File: config.mk
export PLATFORM = asap7
export DESIGN_NAME = scalar_operand_stage
export DESIGN_NICKNAME = d
export VERILOG_FILES = /design/src/rtl/scalar_pipe_pkg.sv /design/src/rtl/scalar_scoreboard.sv /design/src/rtl/scalar_operand_stage.sv
export SDC_FILE = /design/constraint.sdc
export NUM_CORES = 1
export LEC_CHECK = 0
export BUFFER_PORTS_ARGS = -buffer_cell BUFx4_ASAP7_75t_R
export CORE_UTILIZATION = 49
export CORNER = BC
export CTS_CLUSTER_DIAMETER = 5
export DETAILED_ROUTE_END_ITERATION = 16
export PLACE_DENSITY_LB_ADDON = 0.3
export SLEW_MARGIN = 10
export SYNTH_ARGS = -nofsm -noshare
export SYNTH_HDL_FRONTEND = slang
export SYNTH_SLANG_ARGS = --single-unit
File: constraint.sdc
# times in ps, capacitances in fF
create_clock -name clk -period 231 [get_ports clk]
set_input_delay 46.2 -clock clk [delete_from_list [all_inputs] [get_ports clk]]
set_output_delay 46.2 -clock clk [all_outputs]
set_load 1 [all_outputs]
File: src/rtl/scalar_pipe_pkg.sv
// scalar_pipe_pkg: shared widths and execute payload type for the scalar operand stage
//   OP_WIDTH / REG_SIZE / REG_QTY / SEL_WIDTH : default field widths
//   exPayload_t : operands, destination, write enable and opcode handed to execute
package scalar_pipe_pkg;
    localparam int OP_WIDTH  = 4;
    localparam int REG_SIZE  = 8;
    localparam int REG_QTY   = 8;
    localparam int SEL_WIDTH = $clog2(REG_QTY);
    typedef struct packed {
        logic [REG_SIZE-1:0]  a;
        logic [REG_SIZE-1:0]  b;
        logic [SEL_WIDTH-1:0] rd;
        logic                 wrEn;
        logic [OP_WIDTH-1:0]  op;
    } exPayload_t;
endpackage

File: src/rtl/scalar_scoreboard.sv
// scalar_scoreboard: per-register pending-write bits and RAW/WAW hazard detection
//   clk, reset (sync, active-low)
//   rs1, rs2, rd, wrEn : sources/destination of the instruction being decoded
//   setEn              : instruction accepted and writes rd
//   wbValid, wbRd      : write-back clearing a pending bit
//   flushClr, flushRd  : killed payload releasing its destination
//   hazard             : instruction must stall
module scalar_scoreboard #(
    parameter int registerQuantity = 8,
    parameter int selWidth         = 3
) (
    input  logic                clk,
    input  logic                reset,
    input  logic [selWidth-1:0] rs1,
    input  logic [selWidth-1:0] rs2,
    input  logic [selWidth-1:0] rd,
    input  logic                wrEn,
    input  logic                setEn,
    input  logic                wbValid,
    input  logic [selWidth-1:0] wbRd,
    input  logic                flushClr,
    input  logic [selWidth-1:0] flushRd,
    output logic                hazard
);
    logic [registerQuantity-1:0] pending, clrMask, setMask;
    // A write-back to the same register clears it this edge and is forwarded, so it does not stall
    assign hazard = (pending[rs1] && !(wbValid && wbRd == rs1))
                 || (pending[rs2] && !(wbValid && wbRd == rs2))
                 || (wrEn && pending[rd] && !(wbValid && wbRd == rd));
    assign clrMask = (registerQuantity'(wbValid) << wbRd) | (registerQuantity'(flushClr) << flushRd);
    assign setMask = registerQuantity'(setEn) << rd;
    // Set is applied after clear so a same-cycle set of the cleared index wins
    always_ff @(posedge clk)
        if (!reset) pending <= '0;
        else        pending <= (pending & ~clrMask) | setMask;
endmodule

File: src/rtl/scalar_operand_stage.sv
// scalar_operand_stage: register read, hazard stall, write-back forwarding and execute pipeline register
//   clk, reset (sync, active-low)
//   idValid/idReady, idRs1, idRs2, idRd, idWrEn, idOp : decoded instruction handshake
//   rSel1, rSel2, reg1In, reg2In                      : register-file read port
//   wbValid, wbRd, wbData                             : write-back bus
//   flush                                             : kill held payload
//   exValid/exReady, exA, exB, exRd, exWrEn, exOp     : execute payload handshake
import scalar_pipe_pkg::*;
module scalar_operand_stage #(
    parameter int registerSize     = REG_SIZE,
    parameter int registerQuantity = REG_QTY,
    parameter int selWidth         = SEL_WIDTH,
    parameter int opWidth          = OP_WIDTH
) (
    input  logic                    clk,
    input  logic                    reset,
    input  logic                    idValid,
    output logic                    idReady,
    input  logic [selWidth-1:0]     idRs1,
    input  logic [selWidth-1:0]     idRs2,
    input  logic [selWidth-1:0]     idRd,
    input  logic                    idWrEn,
    input  logic [opWidth-1:0]      idOp,
    output logic [selWidth-1:0]     rSel1,
    output logic [selWidth-1:0]     rSel2,
    input  logic [registerSize-1:0] reg1In,
    input  logic [registerSize-1:0] reg2In,
    input  logic                    wbValid,
    input  logic [selWidth-1:0]     wbRd,
    input  logic [registerSize-1:0] wbData,
    input  logic                    flush,
    output logic                    exValid,
    input  logic                    exReady,
    output logic [registerSize-1:0] exA,
    output logic [registerSize-1:0] exB,
    output logic [selWidth-1:0]     exRd,
    output logic                    exWrEn,
    output logic [opWidth-1:0]      exOp
);
    exPayload_t payload;
    logic hazard, accept;
    logic [registerSize-1:0] fwdA, fwdB;
    assign rSel1   = idRs1;
    assign rSel2   = idRs2;
    assign fwdA    = (wbValid && wbRd == idRs1) ? wbData : reg1In;
    assign fwdB    = (wbValid && wbRd == idRs2) ? wbData : reg2In;
    assign idReady = reset && !flush && !hazard && (!exValid || exReady);
    assign accept  = idValid && idReady;
    scalar_scoreboard #(.registerQuantity(registerQuantity), .selWidth(selWidth)) sb (
        .clk(clk), .reset(reset), .rs1(idRs1), .rs2(idRs2), .rd(idRd), .wrEn(idWrEn),
        .setEn(accept && idWrEn), .wbValid(wbValid), .wbRd(wbRd),
        .flushClr(flush && exValid && payload.wrEn), .flushRd(payload.rd), .hazard(hazard)
    );
    // Payload fields hold after a transfer; only exValid drops
    always_ff @(posedge clk)
        if (!reset) begin
            payload <= '0;
            exValid <= 1'b0;
        end else if (flush) exValid <= 1'b0;
        else if (accept) begin
            payload <= '{a: fwdA, b: fwdB, rd: idRd, wrEn: idWrEn, op: idOp};
            exValid <= 1'b1;
        end else if (exReady) exValid <= 1'b0;
    assign exA    = payload.a;
    assign exB    = payload.b;
    assign exRd   = payload.rd;
    assign exWrEn = payload.wrEn;
    assign exOp   = payload.op;
endmodule
==> After elaboration in Yosys (flattened, before gate mapping) <==
Index checks and enable logic that the tools add are counted.
{ "word_totals": {"wordCells": 58, "regBits": 33, "out_inout_bits": 32} }
{ "op_classes": {"n_eq_ne": 3, "n_lt_le_gt_ge": 3, "shifts": 3, "n_reduce_logical": 26, "bitwise_logic": 6, "muxes": 10} }
{ "op_table": {"columns": ["cell", "n"], "rows": [
  ["left shift 1 x 3 -> 8 bit", 3],
  ["2-to-1 mux 8 bit", 2],
  ["bitwise OR 8 bit", 2],
  ["logical AND 1 bit", 14],
  ["less-than comparator 3 x 4 -> 1 bit (second input constant)", 3],
  ["binary-select mux 1 bit (select 3 bit)", 3],
  ["== test 3 bit", 3],
  ["AND 8 bit", 1],
  ["inverter 8 bit", 1],
  ["logical NOT 1 bit", 6],
  ["2-to-1 mux 1 bit", 5],
  ["logical OR 1 bit", 3],
  ["inverter 1 bit", 2],
  ["AND reduction 2 bit", 1],
  ["nonzero test 2 bit", 1],
  ["OR reduction 2 bit", 1]
]} }

==> Depth between registers and ports, before layout <==
Gate-level depths: netlist (run 1).
{ "logic_depth": {"depth_word": 13, "ltp_mapped": 10} }

==> Cells and area by module <==
From an unflattened synthesis (run 1), not the netlist that was laid out.
{ "hier_totals": {"hier_cells": 288, "hier_area_um2": 33.826} }
{ "by_module_without_submodules": {"columns": ["mod", "instances", "area_each_um2", "cells_each"], "rows": [
  ["scalar_operand_stage", 1, 20.893, 173],
  ["scalar_scoreboard", 1, 12.932, 115]
]} }

==> Least setup slack after synthesis (run 1) <==
OpenSTA, ideal clock, no wires.
{ "synth_timing": {"kind": "input port to output port", "startpoint": "input idRs1[1]", "endpoint": "output idReady", "setup_slack_ps": -11.8, "cell_stages": 8, "required_ps": 184.8, "arrival_ps": 196.6, "path_cell_list": "BUFx3 NAND2x1 OA211x2 OR3x4 AO33x2 BUFx6f BUFx6f NOR3x1"} }
{ "synth_between": {"elab_chain_len": 9, "elab_cells_between_ends": 11, "classes_between": "eq/ne (1); mux (2); reduce/logical (8)"} }
{ "synth_rtl": {"columns": ["item", "line_no", "rtl"], "rows": [
  ["start: declaration", "scalar_operand_stage.sv:19", "input logic [selWidth-1:0] idRs1,"],
  ["parallel branches: the longest is 3 deep, another holds binary-select mux 1 bit (select 3 bit)", null, null],
  ["logical AND 1 bit (*)", "scalar_scoreboard.sv:27", "assign hazard = (pending[rs1] && !(wbValid && wbRd == rs1))"],
  ["logical OR 1 bit (*)", "scalar_scoreboard.sv:28", "|| (pending[rs2] && !(wbValid && wbRd == rs2))"],
  ["logical OR 1 bit (*)", "scalar_scoreboard.sv:29", "|| (wrEn && pending[rd] && !(wbValid && wbRd == rd));"],
  ["logical NOT 1 bit (*)", "scalar_operand_stage.sv:47", "assign idReady = reset && !flush && !hazard && (!exValid || exReady);"],
  ["logical AND 1 bit (*) (2 in a row)", "scalar_operand_stage.sv:47", null],
  ["end: declaration", "scalar_operand_stage.sv:18", "output logic idReady,"]
]} }
Every way passes the cells marked *. The select of a mux whose other input is x is not followed.

==> Final worst setup path (run 1) <==
{ "layout_timing": {"startpoint": "register sb.pending[6]", "endpoint": "output idReady"} }
{ "layout_between": {"elab_chain_len": 8, "elab_cells_between_ends": 15, "classes_between": "mux (6); reduce/logical (9)"} }
{ "layout_rtl": {"columns": ["item", "line_no", "rtl"], "rows": [
  ["start: declaration", "scalar_scoreboard.sv:25", "logic [registerQuantity-1:0] pending, clrMask, setMask;"],
  ["start signal: assignment", "scalar_scoreboard.sv:35", "else pending <= (pending & ~clrMask) | setMask;"],
  ["binary-select mux 1 bit (select 3 bit) (on tied branches)", "scalar_scoreboard.sv:27, scalar_scoreboard.sv:28, scalar_scoreboard.sv:29", null],
  ["2-to-1 mux 1 bit (on tied branches)", "scalar_scoreboard.sv:27, scalar_scoreboard.sv:28, scalar_scoreboard.sv:29", null],
  ["logical AND 1 bit (on tied branches)", "scalar_scoreboard.sv:27, scalar_scoreboard.sv:28, scalar_scoreboard.sv:29", null],
  ["logical OR 1 bit / logical AND 1 bit (equally long branches)", "scalar_scoreboard.sv:28, scalar_scoreboard.sv:29", null],
  ["logical OR 1 bit (*)", "scalar_scoreboard.sv:29", null],
  ["logical NOT 1 bit (*)", "scalar_operand_stage.sv:47", null],
  ["logical AND 1 bit (*) (2 in a row)", "scalar_operand_stage.sv:47", null]
]} }
Mark *: on every way between the ends. The rest lies on a longest branch, timed or not. The select of a mux whose other input is x is not followed.

==> results of run 1 <==
-- registers in the layout, summed over array words and instances, names as in the netlist --
name,cells
exOp,4
exA,8
exRd,3
sb.pending,8
exValid,1
exWrEn,1
exB,8
-- layer usage --
metal  GRT usage (%)  part of all wire (%)  up-vias
M2              18.4                    35     1530
M3              17.9                    49      195
M4              3.37                    11       42
M1                 -                     -     1180
M5              2.94                   4.9        2
M7                 0                     0        -
M6                 0                     0        0
-- stage by stage --
stage	cells	utilization [%]	total power [W]
after detailed placement	437	63.8	0.000406
after global routing	450	66.1	0.000550
after floorplan	295	-	0.000356
after CTS	446	65.0	0.000524
after global placement	437	63.8	0.000405
final	450	66.1	0.000536
-- timing repair --
action / in CTS / in global routing
setup endpoints to repair: 1 / 28
pin swaps: 5 / 6
cloned: 0 / 3
setup buffers: 1 / 1
gates resized for setup: 5 / 14
-- cells by family after synthesis --
group | after synthesis
simple gates | 90
compound gates | 88
buf+inv | 75
flops | 33
xor+xnor | 9
-- power groups by stage --
| stage | sequential [W] | clock [W] | combinational, W |
|---|---|---|---|
| 2_1_floorplan | 0.000235 | 0 | 0.000121 |
| 3_3_place_gp | 0.000236 | 0 | 0.000169 |
| 3_5_place_dp | 0.000236 | 0 | 0.000170 |
| 4_1_cts | 0.000227 | 0.000123 | 0.000174 |
| 5_1_grt | 0.000227 | 0.000130 | 0.000192 |
| 6_report | 0.000227 | 0.000124 | 0.000185 |
-- final cells by class --
| type | count | share of cell area [%] |
|---|---|---|
| Sequential cell | 33 | 20.3 |
| Inverter | 47 | 4.33 |
| Clock buffer | 7 | 1.17 |
| Timing Repair Buffer | 113 | 24.9 |
| Clock inverter | 1 | 0.153 |
| Multi-Input combinational cell | 187 | 45.4 |
| Tap cell | 62 | 3.80 |
-- worst max path at each step --
stage / startpoint / to / cells past startpoint
floorplan: wbRd[1] / idReady / 9
global placement: idRs2[1] / idReady / 7
detailed placement: idRs2[1] / idReady / 7
CTS: sb.pending[6] / idReady / 6
global route: sb.pending[6] / idReady / 6
finish: sb.pending[6] / idReady / 6
-- worst max-delay path, stage by stage (launching register included) --
cell	delay (ps)
DFFHQNx1	48
NAND2x1	8
OA211x2	25
OR3x4	32
AO33x2	35
NOR3x2	10
BUFx6f	13
-- placed cells by master (no fill, tap or decap), types with 3 or more instances in the layout --
cell / synthesis / layout
AOI211x1: 20 / 20
AO21x1: 7 / 7
XNOR2x2: 3 / 3
DFFHQNx1: 33 / 33
OR3x1: 14 / 14
OR3x4: 8 / 8
AND2x2: 18 / 18
BUFx3: 4 / 23
NOR2x1: 4 / 4
BUFx2: 10 / 6
BUFx6f: 11 / 11
AND4x1: 8 / 8
AND3x1: 7 / 6
NAND2x1: 19 / 19
BUFx4: 0 / 77
XOR2x2: 4 / 4
AOI21x1: 16 / 16
OR2x4: 3 / 3
INVx1: 47 / 47
OA21x2: 24 / 24
OA211x2: 15 / 15
==> impl_results.md, run 1 <==
- Worst Hold End: exOp[2]
- Residual DRC: 0
- Hold Buf Count CTS: 0
- Pre-CTS setup slack: -17.1 ps
- Minimum clock period: between 200 and 300 ps
- Leakage: ~33 nW
- Final setup fails: 34
- DR vias/cell: 6.55
- Largest family of logic cells by synthesized area: compound AO/OA/AOI/OAI gates
- Max-slew violation count: 0
- Setup slack after layout: -26.7 ps
- GP Congestion: about 0.56
- Sum Neg Setup Slack: -283 ps
- CP Max Fanout: 3
- Post-DP Area: 45.9 sq um
- Depth of the most critical reg-to-reg path: 9
- Logic pwr share: ~35%
- Core ar.: 71.9 sq um
- Clk pin slew, worst setup/hold paths: approximately 24 ps
- Die ar.: 113 sq um
- Ys Warns: 1
- P per Cell Area: about 11,000 nW/um^2
- Ant diodes: 0
- Cell with the most instances after synthesis: INVx1
- Clock buffer depth: 2
- Worst Hold Depth: 3
- Yosys top cell area share: 26.4%
- CP Data Required Time: roughly 180 ps
- Hold crit path type: in2reg
- Xor and xnor area share after synthesis: 4.04%
- Area Overhead vs Synth: 30.4%
- Total congestion overflow: 0
- First-pass GRT wire length: 1280 microns
- Worst slew pin tran: ~73 ps
- Sequential cell fraction of total power: 42.4%
- Synth Flop Type: DFFHQNx1
- Tcrit/Tclk final: 112%
- RR Startpoint: sb.pending[6]
- Slew margin rel.: 77.2%
- Chip height: 10.6 microns
- Clock insertion delay at the later pin of the skew report: 38 ps
- Row count: 31
- Status: complete, but fails checks
- Cell variety after synth: 33
- Yosys top cell by area: DFFHQNx1
- Number of global-route vias before repair: 2,840
- Register area: just under 10 sq um
- Compound-Gate Fraction of Synth Area: a little under a third
- Sink Count: 33
- DR pass1 iterations: 3
- Port Buffers: between 70 and 80
- Int Power: 0.000378 W
- Switching share of power: 29.5%
- Ports: just under 80
- Async S/R FF share, synth: 0%
- RSZ-0062 raised after global routing: true
- R2R setup slack: -13 ps
- P_sw: roughly 0.00016 W
- Fmax: 3880 MHz
- Routed length per instance: between 1.5 and 2 microns
- Post-synthesis simple-gate area fraction: 24.2%
- Wire length on M3: 396 microns
- M2 wire length: roughly 290 microns
- Seq/Total Area, Yosys: a little over a quarter
- Clk root buf: BUFx2
- Worst EP arrival: 211 ps
- Synth top cells by count: INVx1, DFFHQNx1, OA21x2
- Final Hold Viols: 0
- Syn Area/Cell: 0.124 sq um
- CP Launch Type: register
- Final ANT Viol Nets: 0
- Htree depth: 2
- Initial Util: 50.7%
- Die Wd: ~11 microns
- Synthesized flop and latch total: 33
- Setup Crit Path Kind: reg2out
- Worst vdd ir: 0.00332 V
- Hold path start: idOp[2]
- Post-synthesis instance total: between 200 and 300
- Fin nets: 434
- Total track usage: 8.79%
- Synth Net Count: 342
- MaxCap Viol Count: 0
- Area of the multi-input gates: around 22 sq um
- DP Wirelength: 647 microns
- Pin count of the biggest net entering global routing: 21
- TritonCTS clock tree: built
- Setup Skew: 3.48 ps
- Crit end category: output port
- Synthesized area: 36.5 sq um
- Routed vias: 2,949
- Reg2reg end: exOp[1]
- Starting DRT DRC Count: 31
- Number of buffers created by CTS: 5
- Violations in the final reports: setup timing
- Routed Wire Length: 815 microns
- # fillers: 368
- Design area: 47.5 sq um
- Fin Hold WS: 28.1 ps
- Fraction of layout cells with a size suffix above 1: 53.1%
- Adder-cell share of the synthesized area: 0%
- Top cells by area, synth: DFFHQNx1, AOI211x1, OA21x2
- M4 wire len: 89 microns
- Clock Power Share: between 20% and 30%
No activity file was read; power rests on OpenSTA's default activity.
==> run 2: changes to the inputs <==
CORE_UTILIZATION = 31   (was 49)
TNS_END_PERCENT = 100   (was default)
==> run 2 against run 1 <==
Against the previous run:
- the flow still finishes with violations (setup timing)
- worst setup slack worse by 2.7 ps
- sequential power hardly changed
- global-route usage is 2.5 points lower
- register-to-register slack better by 9.6 ps
- die area is 46% higher
- critical endpoint unchanged
- largest cell class unchanged
- largest power group unchanged
==> impl_results.md, run 2 (same netlist as run 1, synthesis figures left out) <==
- Initial Util: 32.1% (-19 points)
- Final ANT Viol Nets: 0 (unchanged)
- DP Wirelength: 681 microns (+5.4%)
- Crit path max-delay cell type: DFFHQNx1
- Clk pin slew, worst setup/hold paths: 17 ps (-7 ps)
- Commonest non-fill, non-tap cells in the layout: BUFx4, INVx1, DFFHQNx1, BUFx3, OA21x2
- CP Data Required Time: 185 ps (about the same)
- Tcrit/Tclk final: 113% (+1.2 points)
- Pre-CTS setup slack: -17.2 ps (-0.183 ps)
- M2 wire length: 355 microns (+23%)
- Worst vdd ir: 0.00471 V (+42%)
- Violations in the final reports: setup timing
- Routed Wire Length: 838 microns (+2.8%)
- Sink Count: 33 (unchanged)
- Number of buffers created by CTS: 5 (unchanged)
- Fraction of layout cells with a size suffix above 1: 52.2% (-0.87 points)
- Htree depth: 2 (unchanged)
- Fin nets: 429 (-1.2%)
- GP Congestion: 0.515 (-7.3%)
- Minimum clock period: 260 ps (+2.75 ps)
- Row count: 39 (+26%)
- Final setup fails: 22 (-35%)
- Area Overhead vs Synth: 29.4%
- Residual DRC: 0 (unchanged)
- Routed vias: 2,836 (-3.8%)
- First-pass GRT wire length: 1360 microns (+5.9%)
- Core ar.: 114 sq um (+58%)
- MaxCap Viol Count: 0 (unchanged)
- Slew margin rel.: 81.1% (+3.9 points)
- CP cell instances: NAND2x1 > OA211x2 > OR3x4 > AO33x2 > NOR3x2 > BUFx6f
- Total track usage: 6.32% (-2.5 points)
- Ports: 79 (unchanged)
- RSZ-0062 raised after global routing: true
- Design area: 47.2 sq um (-0.71%)
- Clock insertion delay at the later pin of the skew report: 42 ps (+4 ps)
- CP Max Fanout: 3 (unchanged)
- Post-layout util: 41.5% (-25 points)
- Setup Crit Path Kind: reg2out
- Status: complete, but fails checks
- Max-slew violation count: 0 (unchanged)
- DR vias/cell: 6.15 (-6.1%)
- Total congestion overflow: 0 (unchanged)
- Clock buffer depth: 2 (unchanged)
- Worst EP arrival: 214 ps (+3 ps)
- Pin count of the biggest net entering global routing: 21 (unchanged)
- Routed length per instance: 1.82 microns (+0.37%)
- Die ar.: 165 sq um (+46%)
- Worst stage delay on the critical path: 47 ps (about the same)
- Setup Skew: 3.34 ps (-0.138 ps)
- DR pass1 iterations: 3 (unchanged)
- CP Launch Type: register
- Port Buffers: 78 (unchanged)
- Clk root buf: BUFx4
- Leading cell type in the layout, fill and taps excluded: BUFx4
- Hold crit path type: in2reg
- Starting DRT DRC Count: 75 (+140%)
- Post-DP Area: 46.2 sq um (+0.70%)
- Leakage: 32.0 nW (-3.0%)
- Setup slack after layout: -29.4 ps (-2.75 ps)
- Fmax: 3840 MHz (-1.1%)
- Ant diodes: 0 (unchanged)
- Final Hold Viols: 0 (unchanged)
- Crit end category: output port
- Worst slew pin tran: 60.6 ps (-12.5 ps)
- Wire length on M3: 382 microns (-3.5%)
- # fillers: 605 (+64%)
- TritonCTS clock tree: built
- Number of global-route vias before repair: 2,866 (+0.92%)
- Area of the multi-input gates: 21.5 sq um (about the same)
- P per Cell Area: 11,600 nW/um^2 (+3.1%)
- Chip height: 12.8 microns (+21%)
- M4 wire len: 71 microns (-20%)
- Sum Neg Setup Slack: -61.6 ps (+221 ps)
- Die Wd: 12.8 microns (+21%)
- Register area: 9.62 sq um (unchanged)
==> run 2: cell count changes in the layout (fill, tap and decap cells not counted), sizes merged <==
| cell | delta |
|---|---|
| BUF | -5 |
==> run 2: worst max-delay path: cells and delay by family, from the launching register on <==
family | cells | cell delay (ps)
AOI/OAI and AO/OA | 2 | 60
buffers and inverters | 1 | 13
DFF | 1 | 47
and+or+nand+nor | 3 | 50
==> run 2: path summary, 6_finish.rpt <==
kind                               startpoint       to  slack [ps]  depth (start not counted)
worst max-delay path            sb.pending[6]  idReady         -29                          6
worst min-delay path                  idOp[2]  exOp[2]          26                          3
worst max register to register  sb.pending[6]   exB[0]          -3                          8
worst min register to register         exB[3]   exB[3]          47                          2
==> run 2: through the flow <==
stage          hold slack, ps  cells  power [W]
5_1_grt                  24.7    461   0.000567
3_3_place_gp             47.0    452   0.000406
6_report                 26.1    461   0.000548
3_5_place_dp             47.0    452   0.000406
4_1_cts                  25.7    461   0.000553
2_1_floorplan            46.0    295   0.000356
==> run 2: cell type report <==
cell class / instances / share of cell area, %
repair buffers: 108 / 23.1
clock buffers: 7 / 1.48
inverters: 47 / 4.36
multi-input cells: 187 / 45.6
clock inverters: 1 / 0.155
flip-flops and latches: 33 / 20.4
well taps: 78 / 4.82
==> run 2: report_power, final <==
part	leakage, nW	total, W	switching [W]	internal [W]
combinational	26.0	0.000173	0.0000753	0.0000977
sequential	5.43	0.000228	0.00000378	0.000224
clock	0.560	0.000147	0.0000775	0.0000700
total	32.0	0.000548	0.000157	0.000392
==> run 2: layer usage <==
metal / up-vias / share of wire (%) / track usage [%]
M1: 1170 / - / -
M2: 1483 / 42 / 15.0
M3: 147 / 46 / 12.1
M4: 36 / 8.5 / 2.10
M5: 0 / 3.3 / 1.70
M6: 0 / 0 / 0
M7: - / 0 / 0
==> run 2: repair_timing <==
action	4_1_cts	5_1_grt
gates cloned	0	0
endpoints found under the setup margin	19	26
pin swaps	4	6
resized for setup	5	0
setup buffers	1	0
hold buffers	0	0
==> run 3: changes to the inputs <==
ABC_AREA = 1   (was default)
CTS_BUF_LIST = BUFx4_ASAP7_75t_R   (was default)
SKIP_CTS_REPAIR_TIMING = 1   (was default)
==> run 3 against run 2 <==
Against the previous run:
- the flow now finishes without violations
- global-route usage fell by 0.14 points
- clock-buffer cell count fell by 2
- clock power fell by 7%
- critical path type unchanged
- largest cell class unchanged
- highest routed layer unchanged
==> impl_results.md, run 3 <==
- Worst EP arrival: 182 ps (-32 ps)
- Cell variety after synth: 31 (-6.1%)
- Async S/R FF share, synth: 0% (unchanged)
- Starting DRT DRC Count: 52 (-31%)
- Synth top cells by count: INVx1, OA21x2, DFFHQNx1
- Fin nets: 431 (+0.47%)
- Total track usage: 6.18% (-0.14 points)
- Die Wd: 12.6 microns (-1.7%)
- CP Launch Type: register
- Max-slew violation count: 0 (unchanged)
- Final Hold Viols: 0 (unchanged)
- Final setup fails: 0 (-100%)
- DR vias/cell: 5.98 (-2.8%)
- Sink Count: 33 (unchanged)
- M2 wire length: 339 microns (-4.5%)
- Die ar.: 159 sq um (-3.3%)
- Area Overhead vs Synth: 31.8%
- P per Cell Area: 11,500 nW/um^2 (-0.92%)
- CP Data Required Time: 185 ps (about the same)
- Total congestion overflow: 0 (unchanged)
- Setup Skew: 2.09 ps (-1.25 ps)
- Ys Warns: 1 (unchanged)
- Chip height: 12.6 microns (-1.7%)
- Fin Hold WS: 34.5 ps (+8.40 ps)
- RSZ-0062 raised after global routing: true
- GP Congestion: 0.608 (+18%)
- Routed vias: 2,769 (-2.4%)
- Yosys top cell by area: DFFHQNx1
- Ports: 79 (unchanged)
- Design area: 46.1 sq um (-2.2%)
- Synthesized flop and latch total: 33 (unchanged)
- Fmax: 4380 MHz (+14%)
- Crit end category: output port
- Row count: 39 (unchanged)
- Hold crit path type: in2reg
- M4 wire len: 58 microns (-18%)
- First-pass GRT wire length: 1290 microns (-4.9%)
- Residual DRC: 0 (unchanged)
- Cell with the most instances after synthesis: INVx1
- Pin count of the biggest net entering global routing: 26 (+24%)
- Slew margin rel.: 86.0% (+4.9 points)
- Setup Crit Path Kind: reg2out
- Routed length per instance: 1.74 microns (-4.2%)
- Clock buffer depth: 2 (unchanged)
- Setup slack after layout: 2.62 ps (+32.0 ps)
- Pre-CTS setup slack: -10.5 ps (+6.77 ps)
- Worst slew pin tran: 45.0 ps (-15.6 ps)
- Number of global-route vias before repair: 2,701 (-5.8%)
- Routed Wire Length: 806 microns (-3.8%)
- Worst vdd ir: 0.00367 V (-22%)
- Core ar.: 111 sq um (-2.0%)
- Top cells by area, synth: DFFHQNx1, OA21x2, INVx1
- Post-DP Area: 44.9 sq um (-2.8%)
- Ant diodes: 0 (unchanged)
- Minimum clock period: 228 ps (-32.0 ps)
- Fraction of layout cells with a size suffix above 1: 49.4% (-2.9 points)
- DP Wirelength: 672 microns (-1.4%)
- Syn Area/Cell: 0.117 sq um (-5.2%)
- Yosys top cell area share: 27.5% (+1.1 points)
- Leakage: 29.6 nW (-7.6%)
- CP Max Fanout: 3 (unchanged)
- Synth Flop Type: DFFHQNx1
- TritonCTS clock tree: built
- Synth Net Count: 346 (+1.2%)
- Htree depth: 2 (unchanged)
- Clk pin slew, worst setup/hold paths: 17 ps (about the same)
- DR pass1 iterations: 3 (unchanged)
- Status: completed
- Leading cell type in the layout, fill and taps excluded: BUFx4
- Final ANT Viol Nets: 0 (unchanged)
- Tcrit/Tclk final: 98.9% (-14 points)
- Clk root buf: BUFx4
- Seq/Total Area, Yosys: 27.5% (+1.1 points)
- Synthesized area: 35.0 sq um (-3.9%)
- Post-synthesis instance total: 299 (+1.4%)
- Wire length on M3: 359 microns (-6.0%)
- Commonest non-fill, non-tap cells in the layout: BUFx4, OA21x2, INVx1, DFFHQNx1, NOR2x1
- Port Buffers: 78 (unchanged)
- Number of buffers created by CTS: 5 (unchanged)
- Clock insertion delay at the later pin of the skew report: 41 ps (about the same)
- Sum Neg Setup Slack: 0 ps (+61.6 ps)
- MaxCap Viol Count: 0 (unchanged)
- Initial Util: 31.4% (-0.63 points)
run 3: layout make-up:
cell class	instances	area [sq um]
Clock inverter	3	0.204
Clock buffer	5	0.510
Timing Repair Buffer	100	10.1
Inverter	56	2.68
Fill cell	557	65.3
Tap cell	78	2.27
Multi-Input combinational cell	188	20.7
Sequential cell	33	9.62
run 3: critical path, stage by stage (launching register included):
cell and delay (ps):
DFFHQNx1 48, INVx2 10, NAND2x1 10, AOI21x1 10
OAI21x1 13, AOI21x1 13, NOR2x2 10, AND2x4 15
BUFx6f 11
run 3: stage by stage:
stage	cells	total power [W]	utilization [%]
after floorplan	299	0.000344	-
after global placement	451	0.000400	40.3
after detailed placement	451	0.000400	40.3
after CTS	459	0.000531	40.9
after global routing	463	0.000548	41.4
final	463	0.000531	41.4
run 3: report_power, final:
group	leakage, nW	total [W]	internal, W	switching (W)
Clock	0.511	0.000137	0.0000573	0.0000797
Sequential	5.42	0.000230	0.000227	0.00000303
Combinational	23.6	0.000164	0.0000889	0.0000753
Total	29.6	0.000531	0.000373	0.000158
run 3: kinds of logic after synthesis:
logic type	count (synthesis)	share of synthesized area (%)
AOI/OAI and AO/OA	107	33.1
DFF	33	27.5
xor gates and xnor gates	4	2.00
buffers and inverters	78	13.4
and+or+nand+nor	77	24.0
run 3: path summary, 6_finish.rpt:
check	startpoint	endpoint	slack, ps	cells past startpoint
hold reg to reg	exB[1]	exB[1]	46	2
setup reg to reg	sb.pending[5]	exValid	15	11
hold / removal	idOp[0]	exOp[0]	35	3
setup / recovery	sb.pending[5]	idReady	3	8
run 3: metal layers:
layer	share of wire [%]	GRT usage, %
M3	45	11.2
M2	42	14.6
M4	7.2	1.95
M7	0	0
M6	0	0
M5	5.8	2.60
